**config.mk**
```make
export PLATFORM = asap7
export DESIGN_NAME = uart_gen2_flat
export DESIGN_NICKNAME = d
export VERILOG_FILES = /design/src/rtl/uart_gen2_if.sv /design/src/rtl/uart_gen2.sv /design/src/flat_wrapper.sv
export SDC_FILE = /design/constraint.sdc
export NUM_CORES = 1
export LEC_CHECK = 0
export BUFFER_PORTS_ARGS = -buffer_cell BUFx4_ASAP7_75t_R
export CORE_ASPECT_RATIO = 1.1
export CORE_MARGIN = 1
export CORE_UTILIZATION = 45
export CORNER = TC
export DETAILED_ROUTE_END_ITERATION = 10
export REMOVE_ABC_BUFFERS = 1
export SYNTH_ARGS = -nofsm -noshare
export SYNTH_HDL_FRONTEND = slang
export SYNTH_SLANG_ARGS = --single-unit
```
**constraint.sdc**
```tcl
# times in ps, capacitances in fF
create_clock -name clk -period 620 [get_ports clk]
set_input_delay 124 -clock clk [delete_from_list [all_inputs] [get_ports clk]]
set_output_delay 124 -clock clk [all_outputs]
set_load 2 [all_outputs]
```
**src/rtl/uart_gen2_if.sv**
```systemverilog
// Host-side FIFO bus of uart_gen2: TX write port and fall-through RX read port.
interface uart_gen2_if #(
  parameter int DATA_W  = 8,
  parameter int FIFO_AW = 4
);
  logic              tx_wen;
  logic [DATA_W-1:0] tx_wdata;
  logic              tx_full;
  logic              tx_empty;
  logic [FIFO_AW:0]  tx_usedw;
  logic              rx_ren;
  logic [DATA_W-1:0] rx_rdata;
  logic              rx_empty;
  logic              rx_full;
  logic [FIFO_AW:0]  rx_usedw;

  modport master (
    output tx_wen, tx_wdata, rx_ren,
    input  tx_full, tx_empty, tx_usedw, rx_rdata, rx_empty, rx_full, rx_usedw
  );

  modport slave (
    input  tx_wen, tx_wdata, rx_ren,
    output tx_full, tx_empty, tx_usedw, rx_rdata, rx_empty, rx_full, rx_usedw
  );
endinterface

```
**src/rtl/uart_gen2.sv**
```systemverilog
// UART with programmable baud tick, OSR-oversampled TX/RX and 2^FIFO_AW deep FIFOs.
// Optional parity bit enabled by defining UART_GEN2_PARITY_EN.
module uart_gen2_fifo #(
  parameter int W  = 8,
  parameter int AW = 4
) (
  input  logic          clk,
  input  logic          rst,
  input  logic          push,
  input  logic          pop,
  input  logic [W-1:0]  din,
  output logic [W-1:0]  dout,
  output logic          empty,
  output logic          full,
  output logic [AW:0]   usedw
);
  localparam int DEPTH = 1 << AW;

  logic [W-1:0]  mem [DEPTH];
  logic [AW-1:0] wp, rp;
  logic [AW:0]   cnt;
  logic          push_ok, pop_ok;

  assign empty   = (cnt == '0);
  assign full    = (cnt == (AW+1)'(DEPTH));
  assign usedw   = cnt;
  assign push_ok = push && !full;
  assign pop_ok  = pop && !empty;
  assign dout    = empty ? '0 : mem[rp];

  always_ff @(posedge clk)
    if (!rst && push_ok) mem[wp] <= din;

  always_ff @(posedge clk) begin
    if (rst) begin
      wp  <= '0;
      rp  <= '0;
      cnt <= '0;
    end else begin
      if (push_ok) wp <= wp + 1'b1;
      if (pop_ok)  rp <= rp + 1'b1;
      case ({push_ok, pop_ok})
        2'b10:   cnt <= cnt + 1'b1;
        2'b01:   cnt <= cnt - 1'b1;
        default: cnt <= cnt;
      endcase
    end
  end
endmodule

module uart_gen2 #(
  parameter int DATA_W  = 8,
  parameter int FIFO_AW = 4,
  parameter int OSR     = 16
) (
  input  logic        clk,
  input  logic        rst,
  input  logic        latch_baud,
  input  logic [15:0] baud_word,
  input  logic        stop2,
  input  logic        self_loop,
  input  logic        rxd,
  output logic        txd,
  output logic        tx_work,
  output logic        rx_overflow,
  output logic        rx_frame_err,
  input  logic        err_clr,
  uart_gen2_if.slave  bus
`ifdef UART_GEN2_PARITY_EN
  ,
  input  logic        parity_odd,
  output logic        rx_parity_err
`endif
);
  localparam int TW = $clog2(2*OSR);
  localparam int BW = $clog2(DATA_W);
  localparam logic [TW-1:0] BIT_END  = TW'(OSR-1);
  localparam logic [TW-1:0] STOP2_END = TW'(2*OSR-1);
  localparam logic [TW-1:0] HALF_END = TW'(OSR/2-1);
  localparam logic [BW-1:0] LAST_BIT = BW'(DATA_W-1);

`ifdef UART_GEN2_PARITY_EN
  typedef enum logic [2:0] {S_IDLE, S_START, S_DATA, S_PARITY, S_STOP} state_t;
`else
  typedef enum logic [2:0] {S_IDLE, S_START, S_DATA, S_STOP} state_t;
`endif

  // ---- baud tick ----
  logic [15:0] div, bcnt;
  logic        tick;

  assign tick = (bcnt == div) && !latch_baud;

  always_ff @(posedge clk) begin
    if (rst) begin
      div  <= '0;
      bcnt <= '0;
    end else if (latch_baud) begin
      div  <= baud_word;
      bcnt <= '0;
    end else if (tick) begin
      bcnt <= '0;
    end else begin
      bcnt <= bcnt + 1'b1;
    end
  end

  // ---- TX ----
  state_t            tx_st;
  logic [TW-1:0]     tx_tc;
  logic [BW-1:0]     tx_bc;
  logic [DATA_W-1:0] tx_sh, tx_head;
  logic              tx_pop, tx_bit_end, tx_stop_end;
`ifdef UART_GEN2_PARITY_EN
  logic              tx_pb;
`endif

  assign tx_bit_end  = (tx_tc == BIT_END);
  assign tx_stop_end = (tx_tc == (stop2 ? STOP2_END : BIT_END));
  // Pop on the tick that starts a frame, including the back-to-back restart out of STOP.
  assign tx_pop = tick && !bus.tx_empty &&
                  ((tx_st == S_IDLE) || (tx_st == S_STOP && tx_stop_end));

  always_ff @(posedge clk) begin
    if (rst) begin
      tx_st   <= S_IDLE;
      txd     <= 1'b1;
      tx_work <= 1'b0;
      tx_tc   <= '0;
      tx_bc   <= '0;
      tx_sh   <= '0;
`ifdef UART_GEN2_PARITY_EN
      tx_pb   <= 1'b0;
`endif
    end else if (tick) begin
      case (tx_st)
        S_IDLE: if (tx_pop) begin
          tx_st   <= S_START;
          txd     <= 1'b0;
          tx_work <= 1'b1;
          tx_sh   <= tx_head;
          tx_tc   <= '0;
`ifdef UART_GEN2_PARITY_EN
          tx_pb   <= ^tx_head ^ parity_odd;
`endif
        end
        S_START: if (tx_bit_end) begin
          tx_st <= S_DATA;
          tx_tc <= '0;
          tx_bc <= '0;
          txd   <= tx_sh[0];
        end else tx_tc <= tx_tc + 1'b1;
        S_DATA: if (tx_bit_end) begin
          tx_tc <= '0;
          if (tx_bc == LAST_BIT) begin
`ifdef UART_GEN2_PARITY_EN
            tx_st <= S_PARITY;
            txd   <= tx_pb;
`else
            tx_st <= S_STOP;
            txd   <= 1'b1;
`endif
          end else begin
            tx_bc <= tx_bc + 1'b1;
            tx_sh <= tx_sh >> 1;
            txd   <= tx_sh[1];
          end
        end else tx_tc <= tx_tc + 1'b1;
`ifdef UART_GEN2_PARITY_EN
        S_PARITY: if (tx_bit_end) begin
          tx_st <= S_STOP;
          tx_tc <= '0;
          txd   <= 1'b1;
        end else tx_tc <= tx_tc + 1'b1;
`endif
        S_STOP: if (tx_stop_end) begin
          tx_tc <= '0;
          if (tx_pop) begin
            tx_st <= S_START;
            txd   <= 1'b0;
            tx_sh <= tx_head;
`ifdef UART_GEN2_PARITY_EN
            tx_pb <= ^tx_head ^ parity_odd;
`endif
          end else begin
            tx_st   <= S_IDLE;
            tx_work <= 1'b0;
          end
        end else tx_tc <= tx_tc + 1'b1;
        default: tx_st <= S_IDLE;
      endcase
    end
  end

  uart_gen2_fifo #(.W(DATA_W), .AW(FIFO_AW)) u_tx_fifo (
    .clk   (clk),
    .rst   (rst),
    .push  (bus.tx_wen),
    .pop   (tx_pop),
    .din   (bus.tx_wdata),
    .dout  (tx_head),
    .empty (bus.tx_empty),
    .full  (bus.tx_full),
    .usedw (bus.tx_usedw)
  );

  // ---- RX ----
  // sync[1] is the synchronised line, sync[2] its previous value for edge detect.
  logic [2:0]        sync;
  logic              rs, rs_prev;
  state_t            rx_st;
  logic [TW-1:0]     rx_tc;
  logic [BW-1:0]     rx_bc;
  logic [DATA_W-1:0] rx_sh;
  logic              rx_bit_end, stop_smp, par_ok, rx_push;
  logic              fe_set, ov_set;

  assign rs      = sync[1];
  assign rs_prev = sync[2];

  always_ff @(posedge clk) begin
    if (rst) sync <= 3'b111;
    else     sync <= {sync[1:0], self_loop ? txd : rxd};
  end

  assign rx_bit_end = (rx_tc == BIT_END);
  assign stop_smp   = tick && (rx_st == S_STOP) && rx_bit_end;
`ifdef UART_GEN2_PARITY_EN
  logic rx_pb, pe_set;
  assign par_ok = ((^rx_sh ^ rx_pb) == parity_odd);
  assign pe_set = stop_smp && rs && !par_ok;
`else
  assign par_ok = 1'b1;
`endif
  assign fe_set  = stop_smp && !rs;
  assign ov_set  = stop_smp && rs && par_ok && bus.rx_full;
  assign rx_push = stop_smp && rs && par_ok && !bus.rx_full;

  always_ff @(posedge clk) begin
    if (rst) begin
      rx_st <= S_IDLE;
      rx_tc <= '0;
      rx_bc <= '0;
      rx_sh <= '0;
`ifdef UART_GEN2_PARITY_EN
      rx_pb <= 1'b0;
`endif
    end else begin
      case (rx_st)
        S_IDLE: if (rs_prev && !rs) begin
          rx_st <= S_START;
          rx_tc <= '0;
        end
        S_START: if (tick) begin
          if (rx_tc == HALF_END) begin
            rx_tc <= '0;
            rx_bc <= '0;
            rx_st <= rs ? S_IDLE : S_DATA;
          end else rx_tc <= rx_tc + 1'b1;
        end
        S_DATA: if (tick) begin
          if (rx_bit_end) begin
            rx_tc <= '0;
            rx_sh <= {rs, rx_sh[DATA_W-1:1]};
            if (rx_bc == LAST_BIT) begin
`ifdef UART_GEN2_PARITY_EN
              rx_st <= S_PARITY;
`else
              rx_st <= S_STOP;
`endif
            end else rx_bc <= rx_bc + 1'b1;
          end else rx_tc <= rx_tc + 1'b1;
        end
`ifdef UART_GEN2_PARITY_EN
        S_PARITY: if (tick) begin
          if (rx_bit_end) begin
            rx_tc <= '0;
            rx_pb <= rs;
            rx_st <= S_STOP;
          end else rx_tc <= rx_tc + 1'b1;
        end
`endif
        S_STOP: if (tick) begin
          if (rx_bit_end) begin
            rx_tc <= '0;
            rx_st <= S_IDLE;
          end else rx_tc <= rx_tc + 1'b1;
        end
        default: rx_st <= S_IDLE;
      endcase
    end
  end

  // Sticky flags: a same-cycle set wins over err_clr.
  always_ff @(posedge clk) begin
    if (rst) begin
      rx_overflow   <= 1'b0;
      rx_frame_err  <= 1'b0;
`ifdef UART_GEN2_PARITY_EN
      rx_parity_err <= 1'b0;
`endif
    end else begin
      rx_overflow   <= ov_set | (rx_overflow  & ~err_clr);
      rx_frame_err  <= fe_set | (rx_frame_err & ~err_clr);
`ifdef UART_GEN2_PARITY_EN
      rx_parity_err <= pe_set | (rx_parity_err & ~err_clr);
`endif
    end
  end

  uart_gen2_fifo #(.W(DATA_W), .AW(FIFO_AW)) u_rx_fifo (
    .clk   (clk),
    .rst   (rst),
    .push  (rx_push),
    .pop   (bus.rx_ren),
    .din   (rx_sh),
    .dout  (bus.rx_rdata),
    .empty (bus.rx_empty),
    .full  (bus.rx_full),
    .usedw (bus.rx_usedw)
  );
endmodule
```
**src/flat_wrapper.sv**
```systemverilog
// flat-port wrapper written by rule: the top's interface ports become plain ports
module uart_gen2_flat 
#(
  parameter int DATA_W  = 8,
  parameter int FIFO_AW = 4,
  parameter int OSR     = 16
)
  (clk, rst, latch_baud, baud_word, stop2, self_loop, rxd, txd, tx_work, rx_overflow, rx_frame_err, err_clr, bus_tx_wen, bus_tx_wdata, bus_rx_ren, bus_tx_full, bus_tx_empty, bus_tx_usedw, bus_rx_rdata, bus_rx_empty, bus_rx_full, bus_rx_usedw);
  uart_gen2_if #(.DATA_W(DATA_W), .FIFO_AW(FIFO_AW)) bus_i ();
  input  logic clk;
  input  logic rst;
  input  logic latch_baud;
  input  logic [15:0] baud_word;
  input  logic stop2;
  input  logic self_loop;
  input  logic rxd;
  output logic txd;
  output logic tx_work;
  output logic rx_overflow;
  output logic rx_frame_err;
  input  logic err_clr;
  input wire logic [$bits(bus_i.tx_wen)-1:0] bus_tx_wen;
  input wire logic [$bits(bus_i.tx_wdata)-1:0] bus_tx_wdata;
  input wire logic [$bits(bus_i.rx_ren)-1:0] bus_rx_ren;
  output wire logic [$bits(bus_i.tx_full)-1:0] bus_tx_full;
  output wire logic [$bits(bus_i.tx_empty)-1:0] bus_tx_empty;
  output wire logic [$bits(bus_i.tx_usedw)-1:0] bus_tx_usedw;
  output wire logic [$bits(bus_i.rx_rdata)-1:0] bus_rx_rdata;
  output wire logic [$bits(bus_i.rx_empty)-1:0] bus_rx_empty;
  output wire logic [$bits(bus_i.rx_full)-1:0] bus_rx_full;
  output wire logic [$bits(bus_i.rx_usedw)-1:0] bus_rx_usedw;
  assign bus_i.tx_wen = bus_tx_wen;
  assign bus_i.tx_wdata = bus_tx_wdata;
  assign bus_i.rx_ren = bus_rx_ren;
  assign bus_tx_full = bus_i.tx_full;
  assign bus_tx_empty = bus_i.tx_empty;
  assign bus_tx_usedw = bus_i.tx_usedw;
  assign bus_rx_rdata = bus_i.rx_rdata;
  assign bus_rx_empty = bus_i.rx_empty;
  assign bus_rx_full = bus_i.rx_full;
  assign bus_rx_usedw = bus_i.rx_usedw;
  uart_gen2 #(.DATA_W(DATA_W), .FIFO_AW(FIFO_AW), .OSR(OSR)) u_core (.clk(clk), .rst(rst), .latch_baud(latch_baud), .baud_word(baud_word), .stop2(stop2), .self_loop(self_loop), .rxd(rxd), .txd(txd), .tx_work(tx_work), .rx_overflow(rx_overflow), .rx_frame_err(rx_frame_err), .err_clr(err_clr), .bus(bus_i));
endmodule
```
* After elaboration in Yosys (flattened, before gate mapping) *
Memory sizes are Yosys's and may differ from the RTL's. A register that Yosys moved wholly into a read port is not among the register bits.
Index checks and enable logic that the tools add are counted.

operators by class
  add/sub/neg operators = 13
  equal/unequal tests = 36
  multiplexer cells = 66
  bitwise operators = 5
  reductions and logical operators = 51

operator list
  kind                                                                      number
  3-bit 2-to-1 mux                                                          21
  8-bit 2-to-1 mux                                                          6
  5-bit 2-to-1 mux                                                          9
  5-bit case mux with 3 select lines                                        2
  2-bit by 1-bit inequality test with 1-bit output (second input constant)  13
  3-bit case mux with 4 select lines                                        2
  8-bit case mux with 3 select lines                                        1
  5-bit by 1-bit adder with 5-bit output (second input constant)            4
  5-bit case mux with 2 select lines                                        2
  5-bit AND reduction                                                       4
  1-bit logical AND                                                         17
  16-bit by 1-bit adder with 16-bit output (second input constant)          1
  4-bit by 1-bit adder with 4-bit output (second input constant)            4
  16-bit == test                                                            1
  4-bit 2-to-1 mux                                                          4
  1-bit 2-to-1 mux                                                          14
  3-bit by 2-bit == test with 1-bit output (second input constant)          4
  3-bit case mux with 2 select lines                                        2
  6-bit AND reduction                                                       2
  5-bit by 4-bit == test with 1-bit output (second input constant)          2
  5-bit == test (second input constant)                                     2
  5-bit logical NOT                                                         2
  2-bit nonzero test                                                        5
  5-bit by 1-bit subtractor with 5-bit output (second input constant)       2
  24 further kinds                                                          45

word-level totals
  register bits = 103
  bits in writable memories = 256
  bits of input ports = 33
  output and inout bits = 26
  logic and storage cells = 194
  memories kept = 2

memories
  name                  words  width  read ports  clocked after Yosys merged registers in  write ports  RTL line         RTL
  u_core.u_rx_fifo.mem  16     8      1           1                                        1            uart_gen2.sv:19  logic [W-1:0] mem [DEPTH];
  u_core.u_tx_fifo.mem  16     8      1           1                                        1            uart_gen2.sv:19

* Logic depth before layout (Yosys ltp) *
Gate-level depths: netlist (run 1).

  word-level depth = 10
  gate-level depth with buffers = 14

* Hierarchy *
Synthesis (run 1) repeated with hierarchy kept, for this count alone.

unflattened totals
  cells, all modules = 2067
  area total of the unflattened synthesis = 259.626 um^2

by module, submodules not included
  module                              instances  cells an instance  area each (um^2)
  uart_gen2_fifo at u_core.u_rx_fifo  1          815                101.768
  uart_gen2_fifo at u_core.u_tx_fifo  1          814                101.273
  uart_gen2                           1          438                56.585

* Worst setup path before layout (run 1) *
No wires, ideal clock.

  path type = input to register
  start = in latch_baud
  end = reg u_core.u_tx_fifo.cnt[3], in the netlist u_core.u_tx_fifo.usedw[3]
  arrival time = 456.7 ps
  setup slack = 145.2 ps
  stages = 12
  cell sequence = INVx1 > OA21x2 > AND4x1 > AND4x1 > BUFx2 > NAND2x1 > INVx1 > FAx1 > FAx1 > OA211x2 > OA21x2 > OA21x2

on the way
  longest elaborated chain between the ends = 7
  elaborated cells between the ends (all ways) = 9

RTL lines
  item                                                                       RTL line            RTL
  start: declaration                                                         flat_wrapper.sv:12  input logic latch_baud;
  1-bit logical NOT (*)                                                      uart_gen2.sv:92     assign tick = (bcnt == div) && !latch_baud;
  1-bit logical AND (*)                                                      uart_gen2.sv:92
  1-bit logical AND (*) (2 in series)                                        uart_gen2.sv:121    assign tx_pop = tick && !bus.tx_empty &&
  1-bit logical AND (*)                                                      uart_gen2.sv:28     assign pop_ok = pop && !empty;
  2-bit by 1-bit == test with 1-bit output or 2-bit == test (tied branches)  uart_gen2.sv:42     case ({push_ok, pop_ok})
  5-bit case mux with 2 select lines or 2-bit nonzero test (tied branches)   --
  end signal: assignment                                                     uart_gen2.sv:43     2'b10: cnt <= cnt + 1'b1;
  end signal: assignment                                                     uart_gen2.sv:44     2'b01: cnt <= cnt - 1'b1;
  end signal: assignment                                                     uart_gen2.sv:45     default: cnt <= cnt;
  end: declaration                                                           uart_gen2.sv:21     logic [AW:0] cnt;

Every way passes the cells marked *; elsewhere a longest branch is shown, timed or not.
A chain may end at the register's enable or synchronous reset.

==> metrics, run 1 <==
Max Cap Violations=0; commonest cells in the netlist=365 x DFFHQNx1, 349 x NAND2x1, 210 x INVx1; most frequent cell after synthesis=DFFHQNx1; Net Sw Power=453 uW; site row count=92; Antenna Nets Post-Route=0; Synth warnings=1; CP endpoint kind=output port; area leader, netlist=DFFHQNx1; WL per Instance=2.37 um; Tightest Pin Transition=244 ps; Post-Route WL=between 5000 and 6000 um; Via density=7.80; Syn Inst Count=2022; CP max FO=33; Die Area=670 sq um; Final Setup Violations=0; area of the multi-input gates=130 sq um; #FFs+latches synth=365; worst skew pair latency=a little over 90 ps; PwrDens=~6400 nW/um^2; Final HPWL DP=3410 um; Critical Path RT=roughly 500 ps; Arr. time, crit path=about 430 ps; fin cells=2160; Placed Cells=2124; vias in the first global route=15200; type of the worst setup path=reg2out; Max VDD drop=between 2 and 2.5 mV; Net Sw Frac=about a quarter; highest metal used=M5; sequential area share after synthesis=41.5%; total number of vias=16900; synth top area cells=DFFHQNx1 41%, NAND2x1 12%, OA21x2 7.7%; slew margin rel.=between 20% and 30%; cell area after layout=roughly 270 sq um; Placement Cell Area=between 200 and 300 sq um; unrepaired setup endpoints after global routing=no; Worst-path clk slew=between 15 and 20 ps; number of port buffers=58; Final period util=89.0%; Initial Util=45.4%; Clock Skew=10.4 ps; Leak=262 nW; # DRC=0; Yosys top cell area share=41.5%; Layout area overhead=3.76%; Achievable Freq=1810 MHz; clock group share of total power=roughly 30%; fin util=47.1%; CTS Hold Bufs=0; fin crit period=~550 ps; final hold vios=0; Die W=approximately 25 um; synth unique cells=40; htree depth=1; Mapped Area=257 sq um; M3 Wirelength=2510 um; Pins Over Slew Limit=0; sequential share of power=45.8%; largest net degree at the start of global routing=97; clk buf depth=3; top_reg_cell synth=DFFHQNx1; Die Y=27.0 um; # nets final=2000; clock buffer count from CTS=21; Core Area=565 sq um; Startpoint Class=register; register area=106 sq um; initial drt markers=451; GPL Wtd Cong=0.548; Combinational Power Share=24.8%; M2 wire length=2240 um; ys async rst share=0%; setup TNS=0 ps; # IOs=59; syn avg cell area=~0.13 sq um; first-pass GRT wire length=7970 um; filler cell count=2866; CTS Sinks=365; Root Buffer Master=BUFx8; Hold Crit Class=reg2reg; DR WL M4=roughly 290 um; n_diodes=0; gr usage total=9.03%; CTS tree=built; cell internal pwr=1.26 mW; drt first pass iters=4; WHS=47.3 ps; fraction of layout cells with a size suffix above 1=31.7%; status=complete, no violations; GRT overflow=0
==> per-stage QoR <==
step	power, mW	worst slack [ps]
finish	1.71	68.4
floorplan	1.13	-106
CTS	1.72	19.1
global route	1.76	50.1
detailed placement	1.23	83.4
global placement	1.23	92.5
==> worst paths after layout <==
path / start / end / slack (ps) / depth (start not counted)
worst max-delay path: register / bus_rx_rdata[4] / 68 / 7
worst min-delay path: u_core.sync[0] / u_core.sync[1] / 47 / 1
worst max register to register: u_core.rx_tc[0] / u_core.u_rx_fifo.usedw[3] / 129 / 12
worst min register to register: u_core.sync[0] / u_core.sync[1] / 47 / 1
==> flip-flops by register name, summed over array words and instances (netlist names), 4 cells and up, named ones only <==
register	flops
u_core.u_rx_fifo.mem	128
u_core.u_rx_fifo.wp	4
u_core.u_tx_fifo.wp	4
u_core.tx_sh	8
u_core.u_rx_fifo.usedw	5
u_core.div	16
u_core.u_rx_fifo.rp	4
u_core.tx_tc	5
u_core.bcnt	16
u_core.u_tx_fifo.mem	128
u_core.rx_tc	5
u_core.rx_sh	8
u_core.u_tx_fifo.rp	4
u_core.u_tx_fifo.usedw	5
==> area by class of cell <==
class	instances	area share, %
repair buffers	71	2.74
well taps	184	2.02
multi-input cells	1293	48.6
inverters	211	3.48
clock inverters	5	0.263
clock buffers	31	2.85
flip-flops and latches	365	40.0
==> power groups by stage <==
stage | Sequential (mW) | Clock (mW) | Combinational, mW
2_1_floorplan | 0.823 | 0 | 0.311
3_3_place_gp | 0.807 | 0 | 0.425
3_5_place_dp | 0.808 | 0 | 0.426
4_1_cts | 0.785 | 0.510 | 0.427
5_1_grt | 0.784 | 0.529 | 0.445
6_report | 0.784 | 0.504 | 0.424
==> routing by layer <==
metal	GRT usage, %	vias to the layer above
M1	-	6701
M4	1.29	74
M3	18.5	630
M6	0	0
M5	1.29	0
M2	22.6	9447
M7	0	-
==> cell usage in the layout (no fill, tap or decap), types with 4 or more instances in the layout <==
master and instances:
OAI21x1 13, FAx1 4, NOR2x1 30, OR5x1 6
INVx1 208, BUFx16f 18, OA21x2 194, BUFx3 10
OA211x2 167, BUFx10 4, NAND2x1 349, AND3x1 83
BUFx4 58, XNOR2x2 19, AND4x1 25, AND5x1 4
OA33x2 16, DFFHQNx1 363, OR3x1 65, OR4x1 15
AO21x1 73, AOI21x1 82, OR2x2 13, AND2x2 94
BUFx4f 4, AO32x1 13
==> cells by family (layout without fill, tap and decap cells) <==
kind of cell / Yosys count / count (layout) / synth area share (%)
DFF: 365 / 365 / 41.5
xor gates and xnor gates: 22 / 22 / 1.38
and+or+nand+nor: 692 / 692 / 24.1
adders and majority gates: 4 / 4 / 0.318
AOI/OAI and AO/OA: 575 / 575 / 24.7
buffers and inverters: 364 / 318 / 8.04
==> timing repair <==
item,in CTS,in global routing
setup endpoints to repair,0,3
gates resized for setup,0,1
setup buffers,0,0
==> worst max-delay path, cell delays in order (launching register included) <==
cell and delay, ps:
DFFHQNx1 51, BUFx3 44, INVx2 55, OA211x2 65
OR3x1 30, AND3x1 23, OA21x2 26, BUFx4 27
No activity file was read; power rests on OpenSTA's default activity.
==> inputs of run 2 (changes only) <==
--- a/config.mk
+++ b/config.mk
@@ -11,6 +11,7 @@
 export CORE_UTILIZATION = 45
 export CORNER = TC
 export DETAILED_ROUTE_END_ITERATION = 10
+export PLACE_DENSITY_LB_ADDON = 0.08
 export REMOVE_ABC_BUFFERS = 1
 export SYNTH_ARGS = -nofsm -noshare
 export SYNTH_HDL_FRONTEND = slang
==> run 2 against run 1 <==
  * Register-to-register slack lost 5 ps
  * Power grew 5.0%
  * Core utilization grew 0.41 points
  * Global-route usage grew 0.31 points
  * Combinational power is essentially flat
  * Sequential share of layout area shrank 0.35 points
  * Non-clock buffer count grew 4
  * Flip-flop and latch count is the same
  * Count of clock-buffer cells in the layout grew 7
  * Sequential power is essentially flat
  * Critical path depth is the same
  * Wire length grew 3.1%
  * Largest power group unchanged
  * Highest routed layer unchanged
==> metrics, run 2 (synthesis gave the netlist of run 1 again) <==
status=complete, no violations; # nets final=2005 (+0.25%); clock buffer count from CTS=22 (+4.8%); Max Cap Violations=0 (unchanged); filler cell count=2829 (-1.3%); register area=106 sq um (unchanged); Pins Over Slew Limit=0 (unchanged); Die W=24.8 um (unchanged); slew margin rel.=26.2% (+2.5 points); n_diodes=0 (unchanged); CTS Hold Bufs=0 (unchanged); Antenna Nets Post-Route=0 (unchanged); first-pass GRT wire length=8140 um (+2.0%); Buf/Inv on CP=3 (unchanged); gr usage total=9.34% (+0.31 points); worst skew pair latency=94 ps (about the same); Worst-path clk slew=18 ps (about the same); area of the multi-input gates=130 sq um (unchanged); final hold vios=0 (unchanged); vias in the first global route=15100 (-0.75%); number of port buffers=58 (unchanged); Root Buffer Master=BUFx8; post-CTS setup buffers=0 (unchanged); cells along the critical path=BUFx3, INVx1, OA211x2, OR3x1, AND3x1, OA21x2, BUFx4; Layout area overhead=4.67%; largest net degree at the start of global routing=76 (-22%); M2 wire length=2170 um (-3.2%); PwrDens=6690 nW/um^2 (+4.1%); Core Area=565 sq um (unchanged); Post-Route WL=5280 um (+3.1%); site row count=92 (unchanged); Final Setup Violations=0 (unchanged); Die Y=27.0 um (unchanged); Worst path max stage delay=87 ps (+22 ps); CP endpoint kind=output port; clk buf depth=3 (unchanged); Final period util=97.0% (+8.0 points); # IOs=59 (unchanged); initial drt markers=430 (-4.7%); CTS tree=built; Max VDD drop=2.12 mV (-14%); type of the worst setup path=reg2out; most common cell after layout, fill and taps aside=DFFHQNx1; DR WL M4=279 um (-4.1%); Largest regs=u_core.u_rx_fifo.mem x128, u_core.u_tx_fifo.mem x128; Achievable Freq=1660 MHz (-8.3%); setup TNS=0 ps (unchanged); Arr. time, crit path=477 ps (+50 ps); Via density=7.74 (-0.85%); delay-heaviest family, CP=buffers and inverters; WHS=45.8 ps (-1.52 ps); most frequent cells in the layout=363 x DFFHQNx1, 349 x NAND2x1, 209 x INVx1; Die Area=670 sq um (unchanged); Critical Path RT=496 ps (about the same); unrepaired setup endpoints after global routing=no; Clock Skew=9.24 ps (-1.19 ps); drt first pass iters=5 (+1); Initial Util=45.4% (unchanged); htree depth=1 (unchanged); total number of vias=16800 (-0.49%); CP max stage cell=INVx1; CP max FO=33 (unchanged); post-cts resize count=0 (unchanged); # DRC=0 (unchanged); Hold Crit Class=reg2reg; WL per Instance=2.43 um (+2.7%); Final HPWL DP=3530 um (+3.5%); Leak=266 nW (+1.6%); fraction of layout cells with a size suffix above 1=32.0% (+0.22 points); M3 Wirelength=2760 um (+9.9%); Startpoint Class=register; GRT overflow=0 (unchanged); GPL Wtd Cong=0.554 (+1.0%); Tightest Pin Transition=236 ps (-8.10 ps); CTS Sinks=365 (unchanged); fin crit period=601 ps (+49.8 ps)
## run 2: cell count changes in the layout (fill, tap and decap cells not counted), moves of 2 or more
cell     change
BUFx10       +3
BUFx3        +4
BUFx4f       +3
INVx3        -2
BUFx16f      +2
BUFx2        -2
BUFx24       +2
## run 2: final cells by class
type / count / share of cell area [%]
multi-input cells: 1293 / 48.2
flip-flops and latches: 365 / 39.7
clock buffers: 38 / 3.62
inverters: 211 / 3.45
repair buffers: 75 / 2.87
well taps: 184 / 2.00
clock inverters: 2 / 0.190
## run 2: routing by layer
layer	vias to the layer above	share of wire, %	GRT usage, %
M1	6714	-	-
M2	9359	41	21.8
M3	620	52	20.7
M4	77	5.3	1.20
M5	0	1.4	1.26
M6	0	0	0
M7	-	0	0
## run 2: worst register-to-register path, delay by kind of cell (launching register included)
kind | cells | stage delay [ps]
simple gates | 7 | 307
flops | 1 | 69
fa+ha+maj | 2 | 59
buf+inv | 2 | 35
compound gates | 1 | 12
## run 2: power breakdown
group          switching [mW]  total (mW)  internal [mW]
sequential             0.0298       0.787          0.757
combinational           0.177       0.423          0.245
clock                   0.258       0.587          0.329
## run 2: path summary, 6_finish.rpt
kind	cells after the start	endpoint	slack (ps)	start
worst min-delay path	1	u_core.sync[1]	46	u_core.sync[0]
worst max-delay path	7	bus_rx_rdata[5]	19	register
worst min register to register	1	u_core.sync[1]	46	u_core.sync[0]
worst max register to register	12	u_core.u_rx_fifo.usedw[3]	124	u_core.rx_tc[0]
## run 2: through the flow
stage	cells	util, %	setup WS (ps)	power (mW)	cell area (sq um)
global route	2168	47.6	0.998	1.85	269
detailed placement	2128	45.7	91.8	1.24	258
CTS	2168	47.6	18.7	1.81	269
finish	2168	47.6	18.6	1.80	269
global placement	2128	45.7	94.1	1.24	258
floorplan	1869	-	-106	1.13	245
